==> config.mk <==
export PLATFORM = ihp-sg13g2
export DESIGN_NAME = mod_mul_barrett_pipeline
export DESIGN_NICKNAME = d
export VERILOG_FILES = /design/src/rtl/kyber_arith_pkg.sv /design/src/rtl/barrett_reduce.sv /design/src/rtl/mod_mul_barrett_pipeline.sv
export SDC_FILE = /design/constraint.sdc
export NUM_CORES = 1
export LEC_CHECK = 0
export BUFFER_PORTS_ARGS = -buffer_cell sg13g2_buf_2
export CORE_UTILIZATION = 31
export DETAILED_ROUTE_END_ITERATION = 6
export PLACE_DENSITY = 0.57
export SLEW_MARGIN = 20
export SYNTH_ARGS = -nofsm -noshare
export SYNTH_HDL_FRONTEND = slang
export SYNTH_SLANG_ARGS = --single-unit
==> constraint.sdc <==
create_clock -name clk -period 3.01 [get_ports clk]
set_input_delay 0.301 -clock clk [delete_from_list [all_inputs] [get_ports clk]]
set_output_delay 0.301 -clock clk [all_outputs]
set_load 0.05 [all_outputs]
==> src/rtl/kyber_arith_pkg.sv <==
// -----------------------------------------------------------------------------
// kyber_arith_pkg
// Shared arithmetic constants for the Kyber NTT datapath:
//   KYBER_Q           coefficient modulus q
//   KYBER_DATA_WIDTH  coefficient width in bits
//   BARRETT_K         Barrett shift, 2 * coefficient width
//   BARRETT_M         Barrett multiplier floor(2^K / q)
//   barrett_m()       derives the Barrett multiplier for any (q, K)
// -----------------------------------------------------------------------------
package kyber_arith_pkg;

  localparam int unsigned KYBER_Q          = 3329;
  localparam int unsigned KYBER_DATA_WIDTH = 12;
  localparam int unsigned BARRETT_K        = 2 * KYBER_DATA_WIDTH;

  // floor(2^k / q). Evaluated at elaboration time only. The 64-bit width
  // covers every coefficient width up to 31 bits.
  function automatic longint unsigned barrett_m(input longint unsigned q,
                                                input int unsigned       k);
    return (64'd1 << k) / q;
  endfunction

  localparam int unsigned BARRETT_M = 32'(barrett_m(64'(KYBER_Q), BARRETT_K));

endpackage : kyber_arith_pkg

==> src/rtl/barrett_reduce.sv <==
// -----------------------------------------------------------------------------
// barrett_reduce
// Three-stage registered Barrett reduction of a 2*DATA_WIDTH-bit product p
// to p mod MODULUS. Each stage carries a valid bit, and every register holds
// its value while i_enable is low.
//   S2: t = (p * M) >> K
//   S3: r = p - t*q   (mod 2^(DATA_WIDTH+2)), r in [0, 2q)
//   S4: result = (r >= q) ? r - q : r
// Ports:
//   clk, rst_n      clock, synchronous active-low reset
//   i_enable        pipeline advance; 0 freezes every register
//   i_valid         i_p valid this cycle
//   i_p             unreduced product, 2*DATA_WIDTH bits
//   o_result        reduced value in [0, MODULUS)
//   o_valid         o_result valid
//   o_stage_valid   {S3 valid, S2 valid}, used for the parent's busy flag
// -----------------------------------------------------------------------------
module barrett_reduce
  import kyber_arith_pkg::*;
#(
  parameter int unsigned DATA_WIDTH = KYBER_DATA_WIDTH,
  parameter int unsigned MODULUS    = KYBER_Q
) (
  input  logic                      clk,
  input  logic                      rst_n,
  input  logic                      i_enable,
  input  logic                      i_valid,
  input  logic [2*DATA_WIDTH-1:0]   i_p,
  output logic [DATA_WIDTH-1:0]     o_result,
  output logic                      o_valid,
  output logic [1:0]                o_stage_valid
);

  localparam int unsigned K    = 2 * DATA_WIDTH;
  localparam int unsigned M    = 32'(barrett_m(64'(MODULUS), K));
  // t never exceeds M, so it fits in the width of M itself.
  localparam int unsigned T_W  = $clog2(M + 1);
  localparam int unsigned PM_W = K + T_W;
  localparam int unsigned TQ_W = T_W + DATA_WIDTH;
  // r < 2q < 2^(DATA_WIDTH+1); one extra guard bit keeps the modular
  // subtraction unambiguous.
  localparam int unsigned R_W  = DATA_WIDTH + 2;

  localparam logic [T_W-1:0]        M_VEC = T_W'(M);
  localparam logic [DATA_WIDTH-1:0] Q_D   = DATA_WIDTH'(MODULUS);
  localparam logic [R_W-1:0]        Q_R   = R_W'(MODULUS);

  // ---------------------------------------------------------------- S2
  logic [PM_W-1:0] w_pm;
  logic [T_W-1:0]  w_t;

  assign w_pm = PM_W'(i_p) * PM_W'(M_VEC);
  assign w_t  = T_W'(w_pm >> K);

  logic [T_W-1:0] r_t;
  logic [R_W-1:0] r_p_lo;
  logic           r_v2;

  // Only the low R_W bits of p are needed further down, because S3 works
  // modulo 2^R_W.
  // NOTE: data registers are reset along with the valid bits so that a bubble
  // never carries X into result; it costs one reset mux per bit, no memories.
  always_ff @(posedge clk) begin
    if (!rst_n) begin
      r_t    <= '0;
      r_p_lo <= '0;
      r_v2   <= 1'b0;
    end else if (i_enable) begin
      r_t    <= w_t;
      r_p_lo <= i_p[R_W-1:0];
      r_v2   <= i_valid;
    end
  end

  // ---------------------------------------------------------------- S3
  logic [R_W-1:0] w_tq;
  logic [R_W-1:0] w_r;

  assign w_tq = R_W'(TQ_W'(r_t) * TQ_W'(Q_D));
  assign w_r  = r_p_lo - w_tq;

  logic [R_W-1:0] r_r;
  logic           r_v3;

  always_ff @(posedge clk) begin
    if (!rst_n) begin
      r_r  <= '0;
      r_v3 <= 1'b0;
    end else if (i_enable) begin
      r_r  <= w_r;
      r_v3 <= r_v2;
    end
  end

  // ---------------------------------------------------------------- S4
  logic [DATA_WIDTH-1:0] w_res;

  // A single conditional subtraction is enough because r < 2q.
  assign w_res = (r_r >= Q_R) ? DATA_WIDTH'(r_r - Q_R) : r_r[DATA_WIDTH-1:0];

  always_ff @(posedge clk) begin
    if (!rst_n) begin
      o_result <= '0;
      o_valid  <= 1'b0;
    end else if (i_enable) begin
      o_result <= w_res;
      o_valid  <= r_v3;
    end
  end

  assign o_stage_valid = {r_v3, r_v2};

endmodule : barrett_reduce

==> src/rtl/mod_mul_barrett_pipeline.sv <==
// -----------------------------------------------------------------------------
// mod_mul_barrett_pipeline
// Fully pipelined modular multiplier result = (a*b) mod MODULUS, feeding the
// modular adder/subtractor of the Kyber NTT butterfly. Latency is 4 enabled
// cycles with one operand pair accepted per enabled cycle.
//   S1 (here)             p = a*b, full 2*DATA_WIDTH bits
//   S2..S4 (barrett_reduce) Barrett reduction of p
// Ports:
//   clk, rst_n     clock, synchronous active-low reset (wins over enable)
//   enable         global advance; 0 freezes every pipeline register
//   valid_in       a/b valid; sampled only when enable=1
//   a, b           operands, expected in [0, MODULUS)
//   result         (a*b) mod MODULUS
//   valid_out      result valid (held while enable=0)
//   busy           OR of every stage valid bit and valid_out
//   range_err      sticky flag for an accepted operand >= MODULUS; present
//                  only when MOD_MUL_RANGE_CHECK_EN is defined
// MODULUS must be below 2^DATA_WIDTH.
// -----------------------------------------------------------------------------
module mod_mul_barrett_pipeline
  import kyber_arith_pkg::*;
#(
  parameter int unsigned DATA_WIDTH = KYBER_DATA_WIDTH,
  parameter int unsigned MODULUS    = KYBER_Q
) (
  input  logic                  clk,
  input  logic                  rst_n,
  input  logic                  enable,
  input  logic                  valid_in,
  input  logic [DATA_WIDTH-1:0] a,
  input  logic [DATA_WIDTH-1:0] b,
  output logic [DATA_WIDTH-1:0] result,
  output logic                  valid_out,
  output logic                  busy
`ifdef MOD_MUL_RANGE_CHECK_EN
  ,
  output logic                  range_err
`endif
);

  localparam int unsigned P_W = 2 * DATA_WIDTH;

  // ---------------------------------------------------------------- S1
  // (q-1)^2 < 2^P_W, so the full product needs no truncation. Operands that
  // are out of range still fit, which keeps the result bounded.
  logic [P_W-1:0] w_p;

  assign w_p = P_W'(a) * P_W'(b);

  logic [P_W-1:0] r_p;
  logic           r_v1;

  // NOTE: state is updated with non-blocking assignments only, so every stage
  // samples its predecessor's value from before the clock edge.
  always_ff @(posedge clk) begin
    if (!rst_n) begin
      r_p  <= '0;
      r_v1 <= 1'b0;
    end else if (enable) begin
      r_p  <= w_p;
      r_v1 <= valid_in;
    end
  end

  // ---------------------------------------------------------- S2..S4
  logic [1:0] w_stage_valid;

  barrett_reduce #(
    .DATA_WIDTH (DATA_WIDTH),
    .MODULUS    (MODULUS)
  ) u_reduce (
    .clk           (clk),
    .rst_n         (rst_n),
    .i_enable      (enable),
    .i_valid       (r_v1),
    .i_p           (r_p),
    .o_result      (result),
    .o_valid       (valid_out),
    .o_stage_valid (w_stage_valid)
  );

  // All terms are registers, so busy falls on the same edge that clears the
  // last valid_out, and it is 0 straight out of reset.
  assign busy = r_v1 | (|w_stage_valid) | valid_out;

`ifdef MOD_MUL_RANGE_CHECK_EN
  // ------------------------------------------------------ range checker
  localparam logic [DATA_WIDTH-1:0] Q_D = DATA_WIDTH'(MODULUS);

  // Observes only accepted inputs. The datapath itself is unaffected.
  always_ff @(posedge clk) begin
    if (!rst_n) begin
      range_err <= 1'b0;
    end else if (enable && valid_in && ((a >= Q_D) || (b >= Q_D))) begin
      range_err <= 1'b1;
    end
  end
`endif

endmodule : mod_mul_barrett_pipeline

==> results of run 1 <==
## tightest hold or removal path, delay by kind of cell
kind,cells,cell delay (ns)
buffers and inverters,1,0.06
AO/OA/AOI/OAI,1,0.05
AND/OR/NAND/NOR,1,0.03
## stage by stage
| step | setup WS [ns] | instances | TNS [ns] | power, mW | instance area [um^2] |
|---|---|---|---|---|---|
| floorplan | -0.0971 | 3415 | -0.219 | 14.6 | 37700 |
| global placement | -0.501 | 4390 | -6.35 | 20.1 | 44300 |
| detailed placement | -0.501 | 4390 | -7.01 | 20.3 | 44300 |
| CTS | -0.342 | 4486 | -2.51 | 22.1 | 46300 |
| global route | -0.634 | 4522 | -8.33 | 24.7 | 47000 |
| finish | -0.356 | 4522 | -3.24 | 22.5 | 47000 |
## cells by family (layout without fill, tap and decap cells)
group | after synthesis | after routing | synth area share (%)
flip-flops | 81 | 81 | 10.7
buffers and inverters | 425 | 1532 | 11.6
XOR/XNOR | 535 | 535 | 21.0
other | 1 | 81 | 0.0196
multiplexers | 39 | 39 | 1.91
AND/OR/NAND/NOR | 1393 | 1393 | 31.6
AO/OA/AOI/OAI | 861 | 861 | 23.1
## registers in the layout (all words and copies together), names as in the netlist
register / cells
u_reduce.o_valid: 1
u_reduce.r_t: 13
r_v1: 1
u_reduce.r_r: 14
u_reduce.o_result: 12
r_p: 24
u_reduce.r_v3: 1
u_reduce.r_p_lo: 14
u_reduce.r_v2: 1
## final cells by class
| cell class | count | area, um^2 |
|---|---|---|
| repair buffers | 1408 | 11900 |
| multi-input cells | 2828 | 29200 |
| fillers | 8022 | 71700 |
| clock inverters | 15 | 81.6 |
| inverters | 92 | 515 |
| flip-flops and latches | 81 | 3990 |
| tie cells | 81 | 588 |
| clock buffers | 17 | 771 |
## cell usage in the layout (no fill, tap or decap), types with 20 or more instances in the layout
cell type  instances
buf_1           1106
nand2_1          416
xnor2_1          410
o21ai_1          347
nor2_1           311
a21oi_1          281
buf_2            214
xor2_1           125
inv_1             99
nor3_1            89
and2_1            82
tiehi             81
nor2b_1           80
nand3_1           76
dfrbpq_1          71
or2_1             70
nand2b_1          67
a22oi_1           67
a21o_1            66
a221oi_1          66
buf_8             61
mux2_1            38
a21oi_2           33
nand4_1           32
nand2_2           30
and3_1            26
nor2_2            26
buf_4             24
buf_16            20
## power groups by stage
stage          sequential, mW  combinational [mW]  clock [mW]
3_3_place_gp             1.98                18.2           0
6_report                 1.99                19.2        1.27
5_1_grt                  2.01                21.4        1.34
3_5_place_dp             1.98                18.3           0
2_1_floorplan            1.91                12.7           0
4_1_cts                  1.98                18.8        1.29
## timing repair
action	4_1_cts	5_1_grt
setup endpoints to repair	18	24
gates resized for setup	120	93
setup buffers	64	41
hold endpoints to repair	0	0
pin swaps	99	137
## worst max-delay path by stage
stage and end:
6_report u_reduce.r_t[10]$_SDFFE_PN0P_, 5_1_grt u_reduce.r_t[10]$_SDFFE_PN0P_, 4_1_cts u_reduce.r_t[10]$_SDFFE_PN0P_, 3_5_place_dp u_reduce.r_t[6]$_SDFFE_PN0P_
3_3_place_gp u_reduce.r_t[6]$_SDFFE_PN0P_, 2_1_floorplan r_p[22]$_SDFFE_PN0P_
## routing by layer
layer,global-route usage (%),vias to the layer above
Metal4,0.0636,2
Metal2,19.3,10759
Metal3,12.6,494
Metal1,-,13506
Metal5,0,-
==> flow_summary.json, run 1 <==
{
  "ant_nets": 0,
  "routed_wl_um": 88500,
  "pwr-share-seq_pct": 8.9,
  "p_leak_nw": 4660,
  "grt_usage_pct": 7.84,
  "ff2ff_path_depth": 28,
  "die_w_um": 381,
  "cp_max_fo": 5,
  "yosys-top-cells-area": "xnor2_1, dfrbpq_1, nand2_1",
  "hold_class": "input port to flop",
  "yosysTopAreaCell": "xnor2_1",
  "route.metal3.wl_um": 38200,
  "grt_first_pass_wirelength_um": 143000,
  "combPwrFrac_pct": 85.5,
  "clock_path_buffers": 2,
  "drive_gt1_share_pct": 10.1,
  "rr_startpoint": "r_p[7]$_SDFFE_PN0P_",
  "cp_slowest_cell": "dfrbpq_2",
  "holdPathEnd": "r_v1$_SDFFE_PN0P_",
  "viasPerCell": 5.48,
  "grt_setup_unrepaired": "yes",
  "max_freq_mhz": 297,
  "holdWs_ns": 0.250,
  "io_pins": 42,
  "synth_cell_types": 38,
  "cp_top_family": "compound AO/OA/AOI/OAI gates",
  "fin_crit_sh_pct": 112,
  "hold_path.startpoint": "valid_in",
  "min_period_ns": 3.37,
  "swShare_pct": 47.4,
  "drt_iter0_markers": 1238,
  "r2r_slack_ns": -0.36,
  "clock_latency_ns": 0.23,
  "final-setup-viol-count": 16,
  "cts_root_buf": "buf_16",
  "yosysMostFrequentCell": "nand2_1",
  "crit_type": "flop to flop",
  "diodes": 0,
  "peakVddDrop_mv": 30.7,
  "violations": "max-fanout violations, negative setup slack",
  "critical_path.endpoint_type": "flop",
  "overflow": 0,
  "maxCapViolations": 0,
  "power.internal_mw": 11.8,
  "startpoint": "r_p[7]$_SDFFE_PN0P_",
  "via_count": 24761,
  "std_cell_rows": 91,
  "drv_fanout": 1,
  "tritoncts": "built",
  "taps": 0,
  "worst_pin_slew_ns": 0.315,
  "drc": 0,
  "die_area_um2": 145000,
  "postSynthAreaPerCell_um2": 11.1,
  "yosys_most_used_dff": "dfrbpq_1",
  "power_density_nw_per_um2": 478,
  "area_growth_pct": 27.0,
  "r2r-end": "u_reduce.r_t[10]$_SDFFE_PN0P_",
  "routedWlPerCell_um": 19.6,
  "hold_violations": 0,
  "power.share.clock_pct": 5.6,
  "synth_common_cells": "nand2_1, xnor2_1, o21ai_1, nor2_1, a21oi_1",
  "crit_cells": 28,
  "p_switching_mw": 10.7,
  "syn_inst": 3335,
  "cts_max_level": 4,
  "cp.required_ns": 3.12,
  "drv_slew": 0,
  "hpwl_um": 74500,
  "crit_arrival_ns": 3.47,
  "holdPathStages": 3,
  "yosysTopAreaCellShare_pct": 16.1,
  "core_area_um2": 119000,
  "syn-cell-area_um2": 37000,
  "io_buffers": 41,
  "dr.pass1.iters": 5,
  "relSlewSlack_pct": 87.4,
  "synth_seq_cells": 81,
  "hold_buffers": 0,
  "top_layer": "Metal5",
  "cts.clk_slew.worst_paths_ns": 0.03,
  "wl_metal4_um": 2860,
  "nets": 4537,
  "grt_max_degree": 17,
  "drt-metal2-wl_um": 47400,
  "die_height_um": 381,
  "cts_made_buffers": 17,
  "setup_ws_ns": -0.356,
  "cts.sinks": 81,
  "antenna_found_initial": 0,
  "status": "complete, but fails checks",
  "yosysWarnings": 1,
  "place_congestion": 0.486,
  "grt_pass1_vias": 24217,
  "cp_num_buf_inv": 7,
  "start_util_pct": 31.2,
  "start_kind": "flop",
  "ys_seq_area_share_pct": 10.7,
  "post-route-util_pct": 39.6,
  "fin_skew_ns": 0.00780,
  "max_stage_delay_ns": 0.24
}
(Power assumes the default switching activity.)
==> run 2: changes to the inputs <==
--- a/config.mk
+++ b/config.mk
@@ -8,7 +8,7 @@
 export BUFFER_PORTS_ARGS = -buffer_cell sg13g2_buf_2
 export CORE_UTILIZATION = 31
 export DETAILED_ROUTE_END_ITERATION = 6
-export PLACE_DENSITY = 0.57
+export PLACE_DENSITY = 0.44
 export SLEW_MARGIN = 20
 export SYNTH_ARGS = -nofsm -noshare
 export SYNTH_HDL_FRONTEND = slang
==> constraint.sdc (replaced) <==
create_clock -name clk -period 4 [get_ports clk]
set_input_delay 0.4 -clock clk [delete_from_list [all_inputs] [get_ports clk]]
set_output_delay 0.4 -clock clk [all_outputs]
set_load 0.05 [all_outputs]
==> run 2 against run 1 <==
The run ends with max-fanout violations unresolved. Routed wire length fell by 0.70%. Final cell count fell by 22%. Via count fell by 13%. Setup slack improved by 0.69 ns. Critical endpoint is now u_reduce.r_t[6]$_SDFFE_PN0P_. Critical path type unchanged.
==> flow_summary.json, run 2 (synthesized netlist as in run 1, its figures left out) <==
{
  "status": "complete, but fails checks",
  "violations": "max-fanout violations",
  "ff2ff_path_depth": 24,
  "final-setup-viol-count": 0,
  "cp_max_fo": 7,
  "cts_max_level": 4,
  "cts.sinks": 81,
  "crit_type": "flop to flop",
  "maxCapViolations": 0,
  "hold_violations": 0,
  "final_cell_mix": "nand2_1, xnor2_1, o21ai_1",
  "cp_slowest_cell": "dfrbpq_1",
  "via_count": 21555,
  "crit_chain": "buf_1, xor2_1, and3_1, o21ai_1, o21ai_1, xor2_1, xnor2_1, nor2_1, o21ai_1, xnor2_1, nor4_1, nand2b_1, nor4_1, buf_2, o21ai_1, and2_1, a21o_1, nor2_1, nor3_1, o21ai_1, xnor2_1, buf_2, a21oi_1, nor2_1",
  "fillCellCount": 8381,
  "crit_arrival_ns": 3.77,
  "top_regs": "r_p (24), u_reduce.r_p_lo (14), u_reduce.r_r (14)",
  "grt_first_pass_wirelength_um": 138000,
  "tritoncts": "built",
  "cpMostUsedCell": "o21ai_1",
  "std_cell_rows": 91,
  "grt_pass1_vias": 21886,
  "cp.required_ns": 4.10,
  "overflow": 0,
  "largest_register": "r_p",
  "min_period_ns": 3.67,
  "dr.pass1.iters": 5,
  "drt_iter0_markers": 969,
  "die_height_um": 381,
  "power_density_nw_per_um2": 375,
  "taps": 0,
  "drv_fanout": 1,
  "final_common_cell": "nand2_1",
  "grt_usage_pct": 7.86,
  "fin_crit_sh_pct": 91.7,
  "grt_max_degree": 17,
  "wl_metal4_um": 1770,
  "cts_root_buf": "buf_16",
  "cts_made_buffers": 17,
  "grt_setup_unrepaired": "no",
  "drt-metal2-wl_um": 43600,
  "core_area_um2": 119000,
  "cts.clk_slew.worst_paths_ns": 0.03,
  "io_pins": 42,
  "routedWlPerCell_um": 25.0,
  "ant_nets": 0,
  "peakVddDrop_mv": 19.4,
  "drive_gt1_share_pct": 4.01,
  "place_congestion": 0.477,
  "multi_input_area_um2": 28800,
  "fin_cells": 3516,
  "routed_wl_um": 87900,
  "fin_skew_ns": 0.0242,
  "start_kind": "flop",
  "top_layer": "Metal5",
  "antenna_found_initial": 0,
  "viasPerCell": 6.13,
  "max_stage_delay_ns": 0.30,
  "placed_cells": 3469,
  "drc": 0,
  "hpwl_um": 74300,
  "hold_class": "flop to flop",
  "largest_reg_flops": 24,
  "fin_tns_setup_ns": 0,
  "diodes": 0,
  "max_freq_mhz": 273,
  "clock_path_buffers": 2,
  "clock_latency_ns": 0.24,
  "io_buffers": 41,
  "relSlewSlack_pct": 81.1,
  "die_w_um": 381,
  "worst_pin_slew_ns": 0.475,
  "area_growth_pct": 2.26,
  "die_area_um2": 145000,
  "nets": 3531,
  "drv_slew": 0,
  "critical_path.endpoint_type": "flop",
  "holdPathStages": 2,
  "regArea_um2": 3970,
  "p_leak_nw": 5130,
  "route.metal3.wl_um": 42500,
  "start_util_pct": 31.2,
  "holdWs_ns": 0.307
}
==> run 2: cell types whose count changed in the layout (fill, tap and decap cells not counted), sizes merged <==
cell | before | now
buf | 1425 | 419
==> run 2: worst max-delay path: cells and delay by family, from the launching register on <==
family,cells,cell delay (ns)
AO/OA/AOI/OAI,7,0.93
XOR/XNOR,5,0.85
buffers and inverters,3,0.45
flip-flops,1,0.30
AND/OR/NAND/NOR,9,1.01
==> run 2: final cells by class <==
cell class | instances | share of cell area [%]
Clock buffer | 17 | 2.04
Clock inverter | 15 | 0.216
Inverter | 92 | 1.34
Multi-Input combinational cell | 2828 | 75.9
Sequential cell | 81 | 10.5
Tie cell | 81 | 1.55
Timing Repair Buffer | 402 | 8.45
==> run 2: metal layers <==
metal | track usage [%] | up-vias
Metal5 | 0 | -
Metal3 | 13.9 | 258
Metal4 | 0.0231 | 4
Metal1 | - | 11473
Metal2 | 17.7 | 9820
==> run 2: worst paths after layout <==
check	slack, ns	start	endpoint
setup reg to reg	0.33	r_p[3]$_SDFFE_PN0P_	u_reduce.r_t[6]$_SDFFE_PN0P_
hold / removal	0.31	u_reduce.o_result[2]$_SDFFE_PN0P_	u_reduce.o_result[2]$_SDFFE_PN0P_
hold reg to reg	0.31	u_reduce.o_result[2]$_SDFFE_PN0P_	u_reduce.o_result[2]$_SDFFE_PN0P_
setup / recovery	0.33	r_p[3]$_SDFFE_PN0P_	u_reduce.r_t[6]$_SDFFE_PN0P_
==> run 2: where the power goes <==
group          switching [mW]  internal, mW
registers               0.143          1.36
clock network           0.311         0.624
logic                    6.91          4.86
total                    7.37          6.85
==> run 2: metrics by stage <==
stage / instance area [um^2] / worst slack (ns) / utilization, % / power [mW]
global placement: 36900 / 0.184 / 31.1 / 13.2
floorplan: 37600 / 0.695 / - / 11.0
global route: 37900 / 0.00139 / 31.9 / 15.8
detailed placement: 36900 / 0.123 / 31.1 / 13.2
finish: 37900 / 0.332 / 31.9 / 14.2
CTS: 37700 / 0.224 / 31.8 / 14.2
==> run 2: timing repair <==
action | 4_1_cts | 5_1_grt
setup endpoints to repair | 0 | 7
setup buffers | 0 | 15
hold buffers | 0 | 0
resized for setup | 0 | 4
==> run 3: changes to the inputs <==
--- a/config.mk
+++ b/config.mk
@@ -6,6 +6,7 @@
 export NUM_CORES = 1
 export LEC_CHECK = 0
 export BUFFER_PORTS_ARGS = -buffer_cell sg13g2_buf_2
+export CORE_ASPECT_RATIO = 0.5
 export CORE_UTILIZATION = 31
 export DETAILED_ROUTE_END_ITERATION = 6
 export PLACE_DENSITY = 0.44
==> run 3 against run 2 <==
The flow still finishes with violations (max-fanout violations). Sequential cell count unchanged. Die area up 1.0%. Clock-buffer cell count stayed put. Non-clock buffer count increased by 6. Clock skew down 0.0022 ns. Register-to-register slack got worse by 0.04 ns. Power up 0.77%. Sequential share of layout area is essentially flat. Cell area about the same. Routed wire length grew 3.3%. Global-route usage is 0.089 points higher. Critical path depth shrank 2.
==> flow_summary.json, run 3 (synthesized netlist as in run 1, its figures left out) <==
{
  "area_growth_pct": 2.22,
  "clock_latency_ns": 0.24,
  "std_cell_rows": 64,
  "worst_pin_slew_ns": 0.444,
  "viasPerCell": 6.15,
  "final-setup-viol-count": 0,
  "power.internal_mw": 6.84,
  "taps": 0,
  "peakVddDrop_mv": 13.4,
  "placed_cells": 3478,
  "grt_pass1_vias": 21725,
  "p_switching_mw": 7.48,
  "routed_wl_um": 90800,
  "io_pins": 42,
  "min_period_ns": 3.71,
  "die_area_um2": 146000,
  "place_area_um2": 36900,
  "cpMostUsedCell": "xnor2_1",
  "cp_max_fo": 8,
  "status": "complete, but fails checks",
  "core_area_um2": 118000,
  "crit_arrival_ns": 3.82,
  "design_area_um2": 37900,
  "cts.clk_slew.worst_paths_ns": 0.03,
  "r2r_slack_ns": 0.29,
  "hold_class": "flop to flop",
  "violations": "max-fanout violations",
  "drt_iter0_markers": 1130,
  "overflow": 0,
  "tritoncts": "built",
  "grt_first_pass_wirelength_um": 141000,
  "max_stage_delay_ns": 0.30,
  "crit_chain": "buf_2, inv_1, a221oi_1, o21ai_1, xnor2_1, o21ai_1, xnor2_1, xnor2_1, xnor2_1, nor4_1, nand2b_1, nor4_1, buf_1, o21ai_1, and2_1, a21o_1, a21oi_1, a22oi_1, buf_1, nand4_1, nand4_1, nand2b_1",
  "die_height_um": 279,
  "cp_slowest_cell": "dfrbpq_1",
  "cts.sinks": 81,
  "via_count": 21676,
  "fin_tns_setup_ns": 0,
  "dr.pass1.iters": 5,
  "ff2ff_path_depth": 22,
  "hold_violations": 0,
  "top_regs": "r_p (24), u_reduce.r_p_lo (14), u_reduce.r_r (14)",
  "grt_usage_pct": 7.95,
  "final_cell_mix": "nand2_1, xnor2_1, o21ai_1",
  "largest_register": "r_p",
  "drv_slew": 0,
  "start_kind": "flop",
  "clock_path_buffers": 2,
  "ant_nets": 0,
  "grt_max_degree": 17,
  "antenna_found_initial": 0,
  "critical_path.endpoint_type": "flop",
  "hold_buffers": 0,
  "fin_crit_sh_pct": 92.7,
  "max_freq_mhz": 270,
  "pwr-share-seq_pct": 10.6,
  "crit_type": "flop to flop",
  "routedWlPerCell_um": 25.8,
  "nets": 3537,
  "drc": 0,
  "cts_root_buf": "buf_16",
  "r2r-end": "u_reduce.r_t[9]$_SDFFE_PN0P_",
  "maxCapViolations": 0,
  "power_density_nw_per_um2": 378,
  "cts_made_buffers": 17,
  "fin_skew_ns": 0.0221,
  "drive_gt1_share_pct": 4.09,
  "cts_max_level": 4,
  "io_buffers": 41,
  "drv_fanout": 1,
  "power.share.clock_pct": 6.7,
  "p_leak_nw": 5110,
  "die_w_um": 524,
  "fin_cells": 3522,
  "cp.required_ns": 4.12,
  "place_congestion": 0.461,
  "largest_reg_flops": 24,
  "post-route-util_pct": 32.1,
  "hpwl_um": 77100,
  "start_util_pct": 31.4,
  "cp-endpoint": "u_reduce.r_t[9]$_SDFFE_PN0P_",
  "relSlewSlack_pct": 82.3,
  "startpoint": "r_p[17]$_SDFFE_PN0P_",
  "rr_startpoint": "r_p[17]$_SDFFE_PN0P_",
  "swShare_pct": 52.2,
  "diodes": 0,
  "combPwrFrac_pct": 82.8,
  "final_common_cell": "nand2_1"
}
[run 3: changes by cell type in the layout (fill, tap and decap cells not counted), moves of 2 or more]
cell      change
buf_1         +6
buf_2         +6
buf_8         -4
dfrbpq_1      -3
dfrbpq_2      +3
buf_4         -2
[run 3: power groups by stage]
| stage | Clock, mW | Combinational (mW) | Sequential, mW |
|---|---|---|---|
| 2_1_floorplan | 0 | 9.55 | 1.44 |
| 3_3_place_gp | 0 | 11.7 | 1.52 |
| 3_5_place_dp | 0 | 11.7 | 1.52 |
| 4_1_cts | 0.983 | 11.8 | 1.51 |
| 5_1_grt | 1.03 | 13.3 | 1.54 |
| 6_report | 0.957 | 11.9 | 1.51 |
[run 3: what timing repair did]
action | in CTS | in global routing
endpoints found under the setup margin | 0 | 7
gates resized for setup | 0 | 5
setup buffers | 0 | 12
[run 3: routing by layer]
| layer | vias up | global-route usage [%] | routed length (um) |
|---|---|---|---|
| Metal4 | 2 | 0.0115 | 1490 |
| Metal5 | - | 0 | 3 |
| Metal2 | 9876 | 17.2 | 43000 |
| Metal1 | 11472 | - | - |
| Metal3 | 326 | 14.8 | 46300 |
[run 3: critical path: cells and delay by family (launching register included)]
kind | cells | cell delay [ns]
AOI/OAI and AO/OA | 7 | 1.06
xor gates and xnor gates | 4 | 0.77
buffers and inverters | 4 | 0.62
DFF | 1 | 0.30
and+or+nand+nor | 7 | 0.84
[run 3: worst min-delay path by stage]
stage          cells past startpoint                                end                         startpoint  slack, ns
4_1_cts                            3                  r_v1$_SDFFE_PN0P_                           valid_in       0.30
2_1_floorplan                      2         u_reduce.r_v2$_SDFFE_PN0P_                  r_v1$_SDFFE_PN0P_       0.29
5_1_grt                            2      u_reduce.r_t[10]$_SDFFE_PN0P_                              rst_n       0.30
6_report                           2  u_reduce.o_result[0]$_SDFFE_PN0P_  u_reduce.o_result[0]$_SDFFE_PN0P_       0.30
3_3_place_gp                       2  u_reduce.o_result[0]$_SDFFE_PN0P_  u_reduce.o_result[0]$_SDFFE_PN0P_       0.29
3_5_place_dp                       2  u_reduce.o_result[0]$_SDFFE_PN0P_  u_reduce.o_result[0]$_SDFFE_PN0P_       0.30
[run 3: layout make-up]
type                            count  area (um^2)
Clock buffer                       17          771
Clock inverter                     15         81.6
Fill cell                        8248        80200
Inverter                           92          506
Multi-Input combinational cell   2828        28800
Sequential cell                    81         3970
Tie cell                           81          588
Timing Repair Buffer              408         3180
[run 3: per-stage QoR]
stage	setup slack [ns]	hold slack [ns]	power, mW
final	0.292	0.304	14.3
after global routing	-0.00576	0.298	15.9
after CTS	0.163	0.304	14.3
after detailed placement	0.191	0.297	13.3
after global placement	0.206	0.294	13.3
after floorplan	0.695	0.287	11.0
